## config.mk

```make
export PLATFORM = ihp-sg13g2
export DESIGN_NAME = tt_um_serial_addsub_flat
export DESIGN_NICKNAME = d
export VERILOG_FILES = /design/src/rtl/tt_um_serial_addsub_if.sv /design/src/rtl/tt_um_serial_addsub.sv /design/src/flat_wrapper.sv
export SDC_FILE = /design/constraint.sdc
export NUM_CORES = 1
export LEC_CHECK = 0
export BUFFER_PORTS_ARGS = -buffer_cell sg13g2_buf_2
export CAP_MARGIN = 20
export CORE_MARGIN = 24
export CORE_UTILIZATION = 45
export DETAILED_ROUTE_END_ITERATION = 16
export PLACE_DENSITY = 0.74
export SYNTH_ARGS = -nofsm -noshare
export SYNTH_HDL_FRONTEND = slang
export SYNTH_SLANG_ARGS = --single-unit
```

## constraint.sdc

```tcl
create_clock -name clk -period 1.65 [get_ports clk]
set_input_delay 0.2475 -clock clk [delete_from_list [all_inputs] [get_ports clk]]
set_output_delay 0.2475 -clock clk [all_outputs]
set_load 0.005 [all_outputs]
```

## src/rtl/tt_um_serial_addsub_if.sv

```systemverilog
// -----------------------------------------------------------------------------
// tt_um_serial_addsub_if
//
// Purpose : Groups the standard Tiny Tapeout pin bus of the bit-serial
//           add/subtract unit so the design and its host share one handle.
//
// Signals :
//   ui_in   [7:0]  host -> design  [0] a bit, [1] b bit, [2] bit_valid,
//                                  [3] start, [4] sub, [7:5] unused
//   uo_out  [7:0]  design -> host  result register, zero-extended
//   uio_in  [7:0]  host -> design  unused
//   uio_out [7:0]  design -> host  [0] done, [1] cout/borrow, [2] busy,
//                                  [3] last sum bit, [7:4] zero
//   uio_oe  [7:0]  design -> host  output enables, constant 8'h0F
//
// Modports: master (host side), slave (design side).
// -----------------------------------------------------------------------------
interface tt_um_serial_addsub_if;
    logic [7:0] ui_in;
    logic [7:0] uo_out;
    logic [7:0] uio_in;
    logic [7:0] uio_out;
    logic [7:0] uio_oe;

    modport master (
        output ui_in,
        output uio_in,
        input  uo_out,
        input  uio_out,
        input  uio_oe
    );

    modport slave (
        input  ui_in,
        input  uio_in,
        output uo_out,
        output uio_out,
        output uio_oe
    );
endinterface

```

## src/rtl/tt_um_serial_addsub.sv

```systemverilog
// -----------------------------------------------------------------------------
// tt_um_serial_addsub
//
// Purpose : Bit-serial add/subtract unit. Operands arrive LSB-first, one bit
//           pair per clock on which bit_valid is high. After WIDTH bits the
//           WIDTH-bit sum (or difference) sits on uo_out with carry (or
//           borrow) and done on uio_out. Subtraction is a + ~b + 1, so the
//           carry chain starts at 1 and the final carry is inverted to give
//           a borrow (borrow = 1 iff a < b unsigned).
//
// Ports   :
//   clk    in  clock
//   rst_n  in  asynchronous active-low reset
//   ena    in  design enable; low freezes every register
//   bus    tt_um_serial_addsub_if.slave (ui_in/uo_out/uio_in/uio_out/uio_oe)
//
// Parameter:
//   WIDTH  operand/result width, legal 1..8
//
// Build option:
//   INPUT_SYNC_EN  when defined, ui_in[4:0] pass through a 2-flop
//                  synchronizer before any logic (adds 2 edges of latency
//                  to every input-referenced event). Undefined by default:
//                  inputs must be synchronous to clk.
// -----------------------------------------------------------------------------
module tt_um_serial_addsub #(
    parameter int WIDTH = 8
) (
    input  logic                  clk,
    input  logic                  rst_n,
    input  logic                  ena,
    tt_um_serial_addsub_if.slave  bus
);

    localparam int CNT_W = $clog2(WIDTH + 1);

    typedef enum logic [1:0] {
        ST_IDLE = 2'd0,
        ST_BUSY = 2'd1,
        ST_DONE = 2'd2
    } state_t;

    state_t             state_q, state_d;
    logic               start_q, start_d;
    logic               mode_q, mode_d;
    logic               carry_q, carry_d;
    logic               cout_q, cout_d;
    logic               last_q, last_d;
    logic [CNT_W-1:0]   cnt_q, cnt_d;
    logic [WIDTH-1:0]   result_q, result_d;

    logic [4:0]         in_sig;
    logic               a_in, b_in, valid_in, start_in, sub_in;
    logic               start_rise;
    logic               b_eff, sum_bit, carry_next;

    // Unused pins folded into one sink so lint stays quiet.
    logic               unused_pins;
    assign unused_pins = &{1'b0, bus.uio_in, bus.ui_in[7:5]};

`ifdef INPUT_SYNC_EN
    // Two-flop synchronizer on the functional inputs; frozen by ena like
    // every other register so a stall cannot lose or invent an edge.
    logic [4:0] sync1_q, sync1_d;
    logic [4:0] sync2_q, sync2_d;

    always_comb begin
        sync1_d = sync1_q;
        sync2_d = sync2_q;
        if (ena) begin
            sync1_d = bus.ui_in[4:0];
            sync2_d = sync1_q;
        end
    end

    always_ff @(posedge clk or negedge rst_n) begin
        if (!rst_n) begin
            sync1_q <= '0;
            sync2_q <= '0;
        end else begin
            sync1_q <= sync1_d;
            sync2_q <= sync2_d;
        end
    end

    assign in_sig = sync2_q;
`else
    assign in_sig = bus.ui_in[4:0];
`endif

    assign a_in       = in_sig[0];
    assign b_in       = in_sig[1];
    assign valid_in   = in_sig[2];
    assign start_in   = in_sig[3];
    assign sub_in     = in_sig[4];
    assign start_rise = start_in & ~start_q;

    // One full-adder slice; b is inverted in subtract mode.
    assign b_eff      = b_in ^ mode_q;
    assign sum_bit    = a_in ^ b_eff ^ carry_q;
    assign carry_next = (a_in & b_eff) | (a_in & carry_q) | (b_eff & carry_q);

    // -------------------------------------------------------------------------
    // State register
    // -------------------------------------------------------------------------
    always_ff @(posedge clk or negedge rst_n) begin
        if (!rst_n) begin
            state_q  <= ST_IDLE;
            start_q  <= 1'b0;
            mode_q   <= 1'b0;
            carry_q  <= 1'b0;
            cout_q   <= 1'b0;
            last_q   <= 1'b0;
            cnt_q    <= '0;
            result_q <= '0;
        end else begin
            state_q  <= state_d;
            start_q  <= start_d;
            mode_q   <= mode_d;
            carry_q  <= carry_d;
            cout_q   <= cout_d;
            last_q   <= last_d;
            cnt_q    <= cnt_d;
            result_q <= result_d;
        end
    end

    // -------------------------------------------------------------------------
    // Next-state and datapath
    // -------------------------------------------------------------------------
    always_comb begin
        state_d  = state_q;
        start_d  = start_q;
        mode_d   = mode_q;
        carry_d  = carry_q;
        cout_d   = cout_q;
        last_d   = last_q;
        cnt_d    = cnt_q;
        result_d = result_q;

        if (ena) begin
            start_d = start_in;
            case (state_q)
                ST_IDLE, ST_DONE: begin
                    // bit_valid is ignored here; only a start edge matters.
                    if (start_rise) begin
                        state_d  = ST_BUSY;
                        mode_d   = sub_in;
                        carry_d  = sub_in;   // the "+1" of a + ~b + 1
                        cout_d   = 1'b0;
                        last_d   = 1'b0;
                        cnt_d    = '0;
                        result_d = '0;
                    end
                end
                ST_BUSY: begin
                    // Start edges are ignored while an operation runs.
                    if (valid_in) begin
                        carry_d  = carry_next;
                        last_d   = sum_bit;
                        cnt_d    = cnt_q + CNT_W'(1);
                        result_d = result_q >> 1;
                        result_d[WIDTH-1] = sum_bit;
                        if (cnt_q == CNT_W'(WIDTH - 1)) begin
                            state_d = ST_DONE;
                            // Subtract carry-out of 1 means no borrow.
                            cout_d  = mode_q ? ~carry_next : carry_next;
                        end
                    end
                end
                default: state_d = ST_IDLE;
            endcase
        end
    end

    // -------------------------------------------------------------------------
    // Outputs
    // -------------------------------------------------------------------------
    always_comb begin
        bus.uo_out  = 8'(result_q);
        bus.uio_out = {4'b0000, last_q, (state_q == ST_BUSY), cout_q,
                       (state_q == ST_DONE)};
        bus.uio_oe  = 8'b0000_1111;
    end

endmodule

```

## src/flat_wrapper.sv

```systemverilog
// flat-port wrapper written by rule: the top's interface ports become plain ports
module tt_um_serial_addsub_flat 
#(
    parameter int WIDTH = 8
)
  (clk, rst_n, ena, bus_ui_in, bus_uio_in, bus_uo_out, bus_uio_out, bus_uio_oe);
  tt_um_serial_addsub_if bus_i ();
  input  logic clk;
  input  logic rst_n;
  input  logic ena;
  input wire logic [$bits(bus_i.ui_in)-1:0] bus_ui_in;
  input wire logic [$bits(bus_i.uio_in)-1:0] bus_uio_in;
  output wire logic [$bits(bus_i.uo_out)-1:0] bus_uo_out;
  output wire logic [$bits(bus_i.uio_out)-1:0] bus_uio_out;
  output wire logic [$bits(bus_i.uio_oe)-1:0] bus_uio_oe;
  assign bus_i.ui_in = bus_ui_in;
  assign bus_i.uio_in = bus_uio_in;
  assign bus_uo_out = bus_i.uo_out;
  assign bus_uio_out = bus_i.uio_out;
  assign bus_uio_oe = bus_i.uio_oe;
  tt_um_serial_addsub #(.WIDTH(WIDTH)) u_core (.clk(clk), .rst_n(rst_n), .ena(ena), .bus(bus_i));
endmodule
```

==> impl_metrics.toml, run 1 <==
[floorplanning]
taps = 0
rows = 16
die_area_sq_mm = 0.0124
core_area_sq_mm = 0.00380
initial_core_util = 0.474
die_y_microns = 111
dieWidth_microns = 111
pin_count = 43

[clocking]
cts_inserted_buffers = 5
clk_latency_ps = 200
cts_setup_buffers = 0
path_clk_slew_ps = 70
postCtsResizedCells = 0
postCtsHoldBufs = 0
cts_tree = "done"
cts-root-buf = "buf_2"
clock_path_buffers = 2
clock_sinks = 18
htreeDepth = 2

[route]
wl_metal3_mm = 1.41
vias = 782
viasPerCell = 5.63
wl_per_cell_microns = 23.8
metal4_wirelength_microns = 42
firstDrtPassIters = 4
wl_metal2_mm = 1.86
drt-initial-drc-count = 53
post-route-drc-count = 0
finalWirelength_mm = 3.31
ant_nets = 0

[critical_path]
crit_start = "u_core.state_q[1]"
reg2reg_slack_ps = 440
arrival_ps = 1280
end_kind = "flop"
cp_max_fo = 7
r2r_end = "u_core.state_q[0]"
reg2regPathDepth = 4
r2r_start = "u_core.state_q[1]"
start_kind = "flop"
path_class = "reg2reg"
cp.required_ps = 1720

[timing]
hold_ws_ps = 234
timing.final.crit_period_ps = 1210
finalHoldViolCount = 0
timing.final.ws_setup_ps = 444
slew_headroom = 0.836
drv_fanout = 0
rsz0062_at_grt = "no"
fin_skew_ps = 13.7
fmax_mhz = 829
post-route-period-util = 0.731
maxSlewViolCount = 0
tightestPinTransition_ps = 412
setup_violations = 0
fin_setup_tns_ps = 0

[cells_and_area]
layout_commonest_cell = "buf_2"
fin_cells = 139
layout_common_cells = "buf_2 (24), inv_1 (19), dfrbpq_1 (18)"
nNetsFinal = 158
finalInstanceArea_sq_mm = 0.00197
area_delta_synth_final_pct = 9.37
final_util = 0.518
drive_gt1_frac = 0.194
antenna_cells = 0

[synth]
synth-main-ff-cell = "dfrbpq_1"
synth_top_area_frac = 0.490
yosys_warnings = 1
synth_area_per_cell_sq_um = 15.5
synth.top_cells.by_area = "dfrbpq_1 (49%), buf_1 (6.8%), a22oi_1 (6.6%), inv_1 (5.1%), o21ai_1 (4.0%)"
post-synth-top-area-cell = "dfrbpq_1"
synth_area_sq_mm = 0.00180
ys_seq_elements = 18
seq_area_frac_synth = 0.490
syn_inst = 116
synth.distinct_cells = 27

[placement]
place_area_sq_mm = 0.00191
placed_cells = 132
hpwl_mm = 2.66
gp_congestion = 0.499
preCtsSetupSlack_ps = 507
numPortBuffers = 19

[power]
power.density_mw_per_mm2 = 745
power.leakage_nw = 120
ir_worst_vdd_uv = 3450
p_total_mw = 1.47

[min_path]
holdCritPathClass = "in2async"

[run]
maxCapViolCount = 0

[global_routing]
antenna_found_initial = 0
grt-ovfl-total = 0
grt_pass1_wl_mm = 5.18
grt.total_usage = 0.0399
grt_pass1_vias = 809
grt_start_max_net_pins = 9

[run_status]
outcome = "finished, final reports clean"
logic make-up (layout without fill, tap and decap cells):
logic type,Yosys count,after routing,share of synthesized area
buffers and inverters,36,49,0.151
DFF,18,18,0.490
other,2,12,0.00806
and+or+nand+nor,25,25,0.128
muxes,4,4,0.0413
AOI/OAI and AO/OA,28,28,0.158
xor gates and xnor gates,3,3,0.0242
synth_stat cells (all sizes together) (3+ instances only):
cell,count
a21oi,7
a22oi,11
and2,3
buf,18
dfrbpq,18
inv,18
mux2,4
nand2b,5
nor2,4
nor2b,4
o21ai,8
sequential cells by signal, indices dropped and copies added (netlist names):
register and count:
u_core.carry_q 1, u_core.start_q 1, u_core.bus.uo_out 8, u_core.state_q 2, u_core.cout_q 1, u_core.cnt_q 4
u_core.mode_q 1
how the worst max path moves through the flow:
stage               slack (ps)                 to
detailed placement         510    u_core.cnt_q[2]
global route               370    u_core.cnt_q[2]
global placement           530  u_core.state_q[0]
finish                     440  u_core.state_q[0]
floorplan                  630  u_core.state_q[0]
CTS                        470  u_core.state_q[0]
power breakdown:
group          total, mW  internal [mW]  switching (mW)
registers          0.904          0.808          0.0965
clock network      0.161         0.0638          0.0972
logic              0.402          0.196           0.206
total               1.47           1.07           0.400
routing by layer:
metal / track usage / up-vias / part of all wire
Metal2: 0.107 / 346 / 0.56
Metal4: 0 / 0 / 0.013
Metal3: 0.0588 / 17 / 0.42
Metal5: 0 / - / 0
Metal1: - / 419 / -
worst max-delay path: stages, from the launching register on:
cell and delay, ps:
dfrbpq_1 260, nand2b_2 140, inv_4 40, a221oi_1 370, mux2_2 260
area by class of cell:
| type | count | area (sq um) |
|---|---|---|
| Clock buffer | 5 | 45.4 |
| Clock inverter | 2 | 10.9 |
| Multi-Input combinational cell | 60 | 633 |
| Sequential cell | 18 | 882 |
| Timing Repair Buffer | 24 | 209 |
| Fill cell | 239 | 1830 |
| Tie cell | 12 | 87.1 |
| Inverter | 18 | 103 |
Note: power is estimated with default switching activity, not from simulation.
==> run 2, diff against run 1 <==
- CORE_UTILIZATION: 45 -> 44
- PLACE_DENSITY: 0.74 -> 0.76
- clock period: 1.65 -> 1.1 ns (I/O delays scaled with it)
==> impl_metrics.toml, run 2 (synthesis gave the netlist of run 1 again) <==
[run_status]
outcome = "finished, final reports clean"

[power]
power.density_mw_per_mm2 = 1110
power.leakage_nw = 121
p_total_mw = 2.22
ir_worst_vdd_uv = 5030

[cells_and_area]
fin_cells = 142
finalInstanceArea_sq_mm = 0.00200
drive_gt1_frac = 0.211
largest_reg_flops = 8
layout_common_cells = "buf_2 (27), inv_1 (19), dfrbpq_1 (18)"
fill_cells = 247
area_delta_synth_final_pct = 10.9
antenna_cells = 0
layout_commonest_cell = "buf_2"
nNetsFinal = 161

[route]
highest_layer = "Metal4"
post-route-drc-count = 0
firstDrtPassIters = 4
wl_per_cell_microns = 24.1
finalWirelength_mm = 3.43
drt-initial-drc-count = 56
ant_nets = 0
viasPerCell = 5.46
vias = 775
wl_metal2_mm = 1.91
metal4_wirelength_microns = 45
wl_metal3_mm = 1.47

[placement]
numPortBuffers = 19
hpwl_mm = 2.80
gp_congestion = 0.492
placed_cells = 135
place_area_sq_mm = 0.00194

[floorplanning]
dieWidth_microns = 112
rows = 16
core_area_sq_mm = 0.00386
die_y_microns = 112
pin_count = 43
die_area_sq_mm = 0.0125
taps = 0
initial_core_util = 0.467

[critical_path]
reg2regPathDepth = 6
end_kind = "flop"
slowest_stage = "dfrbpq_1"
crit_chain = "nand2b_2 -> inv_4 -> a221oi_1 -> buf_2 -> nand3_1 -> nor2b_1"
cp.required_ps = 1180
arrival_ps = 1090
cp_top_family = "flip-flops"
start_kind = "flop"
cp.depth = 6
crit_start = "u_core.state_q[0]"
reg2reg_slack_ps = 90
r2r_start = "u_core.state_q[0]"
critPathBufInv = 2
crit_path_max_incr_delay_ps = 240
path_class = "reg2reg"
cp_max_fo = 6
r2r_end = "u_core.cnt_q[3]"
crit_end = "u_core.cnt_q[3]"

[timing]
maxSlewViolCount = 0
timing.final.crit_period_ps = 1010
setup_violations = 0
drv_fanout = 0
post-route-period-util = 0.917
hold_ws_ps = 169
finalHoldViolCount = 0
fin_setup_tns_ps = 0
rsz0062_at_grt = "no"
fmax_mhz = 992
tightestPinTransition_ps = 225
fin_skew_ps = 8.38
slew_headroom = 0.910

[global_routing]
grt_start_max_net_pins = 9
grt-ovfl-total = 0
grt_pass1_wl_mm = 5.28
grt.total_usage = 0.0394
grt_pass1_vias = 829
antenna_found_initial = 0

[clocking]
htreeDepth = 2
path_clk_slew_ps = 60
cts_tree = "done"
cts_inserted_buffers = 5
clock_path_buffers = 2
clock_sinks = 18
cts-root-buf = "buf_2"
cts_setup_buffers = 0
clk_latency_ps = 200

[min_path]
holdCritPathClass = "in2reg"

[run]
maxCapViolCount = 0
==> run 2: cell types whose count changed in the layout (fill, tap and decap cells not counted), sizes merged <==
cell	change
buf	+3
==> run 2: per-stage QoR <==
step,util,setup slack (ps)
2_1_floorplan,-,82.6
3_3_place_gp,0.501,101
3_5_place_dp,0.501,52.5
4_1_cts,0.516,76.1
5_1_grt,0.517,26.2
6_report,0.517,91.6
==> run 2: worst min path at each step <==
stage                              from                   end  slack [ps]  cells after the start
after global routing       bus_ui_in[4]         u_core.mode_q         150                      2
after detailed placement  u_core.cout_q         u_core.cout_q         290                      2
after global placement    u_core.cout_q         u_core.cout_q         280                      2
final                      bus_ui_in[4]         u_core.mode_q         170                      2
after CTS                  bus_ui_in[4]         u_core.mode_q         160                      2
after floorplan                   rst_n  u_core.bus.uo_out[0]         260                      0
==> run 2: routing by layer <==
layer,vias to the layer above,GRT usage
Metal1,420,-
Metal2,343,0.104
Metal3,12,0.0589
Metal4,0,0
Metal5,-,0
==> run 2: cell type report <==
cell class / count / area, sq um / share of cell area
flip-flops and latches: 18 / 882 / 0.441
clock inverters: 2 / 10.9 / 0.00545
repair buffers: 27 / 236 / 0.118
inverters: 18 / 103 / 0.0518
multi-input cells: 60 / 633 / 0.317
clock buffers: 5 / 45.4 / 0.0227
tie cells: 12 / 87.1 / 0.0436
==> run 2: worst reg2reg max path: cells and delay by family, from the launching register on <==
kind,cells,stage delay [ps]
flops,1,240
compound gates,1,200
buf+inv,2,200
simple gates,3,240
==> run 2: power breakdown <==
part	switching, mW	internal [mW]	total (mW)
Combinational	0.320	0.304	0.624
Clock	0.143	0.0956	0.238
Sequential	0.144	1.21	1.36
==> run 2: timing repair <==
action,CTS,global route
setup endpoints to repair,0,7
gates resized for setup,0,3
hold buffers,0,0
==> run 3, diff against run 2 <==
- GPL_TIMING_DRIVEN: default -> 1
- PLACE_DENSITY: 0.76 -> default
- PLACE_DENSITY_LB_ADDON: default -> 0.15
==> impl_metrics.toml, run 3 (synthesis gave the netlist of run 1 again) <==
[clocking]
cts_inserted_buffers = 5
cts_setup_buffers = 0
clk_latency_ps = 190
htreeDepth = 2
cts-root-buf = "buf_2"
clock_sinks = 18
cts_tree = "done"
path_clk_slew_ps = 60
postCtsResizedCells = 0
postCtsHoldBufs = 0
clock_path_buffers = 2

[power]
power.leakage_nw = 123
power.density_mw_per_mm2 = 1100
p_int_mw = 1.62
switching_share = 0.268
power_frac_clock = 0.109
ir_worst_vdd_uv = 13800
p_switching_mw = 0.591
pwr-share-seq = 0.612
comb_power_share = 0.280
p_total_mw = 2.21

[route]
firstDrtPassIters = 4
ant_nets = 0
wl_per_cell_microns = 22.8
viasPerCell = 5.50
post-route-drc-count = 0
vias = 781
finalWirelength_mm = 3.24
drt-initial-drc-count = 24

[cells_and_area]
largest_reg_flops = 8
drive_gt1_frac = 0.204
area_delta_synth_final_pct = 11.6
layout_common_cells = "buf_2 (25), inv_1 (19), dfrbpq_1 (18)"
layout_commonest_cell = "buf_2"
fill_cells = 233
finalInstanceArea_sq_mm = 0.00201
nNetsFinal = 161
antenna_cells = 0

[timing]
fin_setup_tns_ps = 0
fin_skew_ps = 4.45
finalHoldViolCount = 0
fmax_mhz = 1010
setup_violations = 0
timing.final.crit_period_ps = 987
maxSlewViolCount = 0
post-route-period-util = 0.897
hold_ws_ps = 175
rsz0062_at_grt = "no"
slew_headroom = 0.935
drv_fanout = 0
tightestPinTransition_ps = 164

[min_path]
min-delay-start = "bus_ui_in[3]"
hold_end = "u_core.start_q"
holdCritPathClass = "in2reg"
hold_depth = 2

[critical_path]
r2r_end = "u_core.state_q[0]"
reg2reg_slack_ps = 110
start_kind = "flop"
arrival_ps = 1070
crit_start = "u_core.state_q[0]"
path_class = "reg2reg"
cp.required_ps = 1180
crit_chain = "nand2b_2 -> inv_4 -> a221oi_1 -> buf_1 -> mux2_2"
reg2regPathDepth = 5
cp_max_fo = 6
slowest_stage = "dfrbpq_1"
r2r_start = "u_core.state_q[0]"
crit_path_max_incr_delay_ps = 230
end_kind = "flop"

[global_routing]
grt_start_max_net_pins = 9
grt-ovfl-total = 0
antenna_found_initial = 0
grt.total_usage = 0.0384
grt_pass1_vias = 822
grt_pass1_wl_mm = 5.13

[run]
maxCapViolCount = 0

[placement]
hpwl_mm = 2.63
numPortBuffers = 19
place_area_sq_mm = 0.00195
gp_congestion = 0.488

[floorplanning]
die_y_microns = 112
rows = 16
dieWidth_microns = 112
taps = 0
pin_count = 43
core_area_sq_mm = 0.00386
initial_core_util = 0.467
die_area_sq_mm = 0.0125

[run_status]
outcome = "finished, final reports clean"
run 3: final cells by class:
type	count	area (sq um)	area share
tie	12	87.1	0.0433
timing repair buffer	27	249	0.124
clock inverter	2	10.9	0.00542
inverter	18	103	0.0514
multi-input combinational	60	633	0.315
sequential	18	882	0.439
clock buffer	5	45.4	0.0226
run 3: worst max path at each step:
stage | slack [ps] | end
3_3_place_gp | 140 | u_core.state_q[0]
4_1_cts | 100 | u_core.state_q[0]
6_report | 110 | u_core.state_q[0]
3_5_place_dp | 120 | u_core.state_q[0]
2_1_floorplan | 80 | u_core.state_q[0]
5_1_grt | 30 | u_core.cnt_q[1]
run 3: critical path: cells and delay by family (launching register included):
family	cells	cell delay (ps)
buffers and inverters	2	220
flip-flops	1	230
multiplexers	1	210
AND/OR/NAND/NOR	1	60
AO/OA/AOI/OAI	1	160
run 3: stage by stage:
stage | cells | worst slack, ps | utilization
after floorplan | 126 | 82.6 | -
after global placement | 135 | 141 | 0.506
after detailed placement | 135 | 122 | 0.506
after CTS | 142 | 99.7 | 0.521
after global routing | 142 | 34.6 | 0.521
final | 142 | 113 | 0.521
run 3: power by group through the flow:
stage / registers, mW / logic [mW] / clock network, mW
after floorplan: 1.33 / 0.451 / 0
after CTS: 1.35 / 0.626 / 0.246
after global routing: 1.38 / 0.700 / 0.281
final: 1.35 / 0.617 / 0.240
after detailed placement: 1.37 / 0.623 / 0
after global placement: 1.36 / 0.614 / 0
run 3: per-layer routing:
| layer | global-route usage | wire length, microns |
|---|---|---|
| Metal3 | 0.0603 | 1520 |
| Metal5 | 0 | 0 |
| Metal4 | 0 | 52 |
| Metal2 | 0.0977 | 1670 |
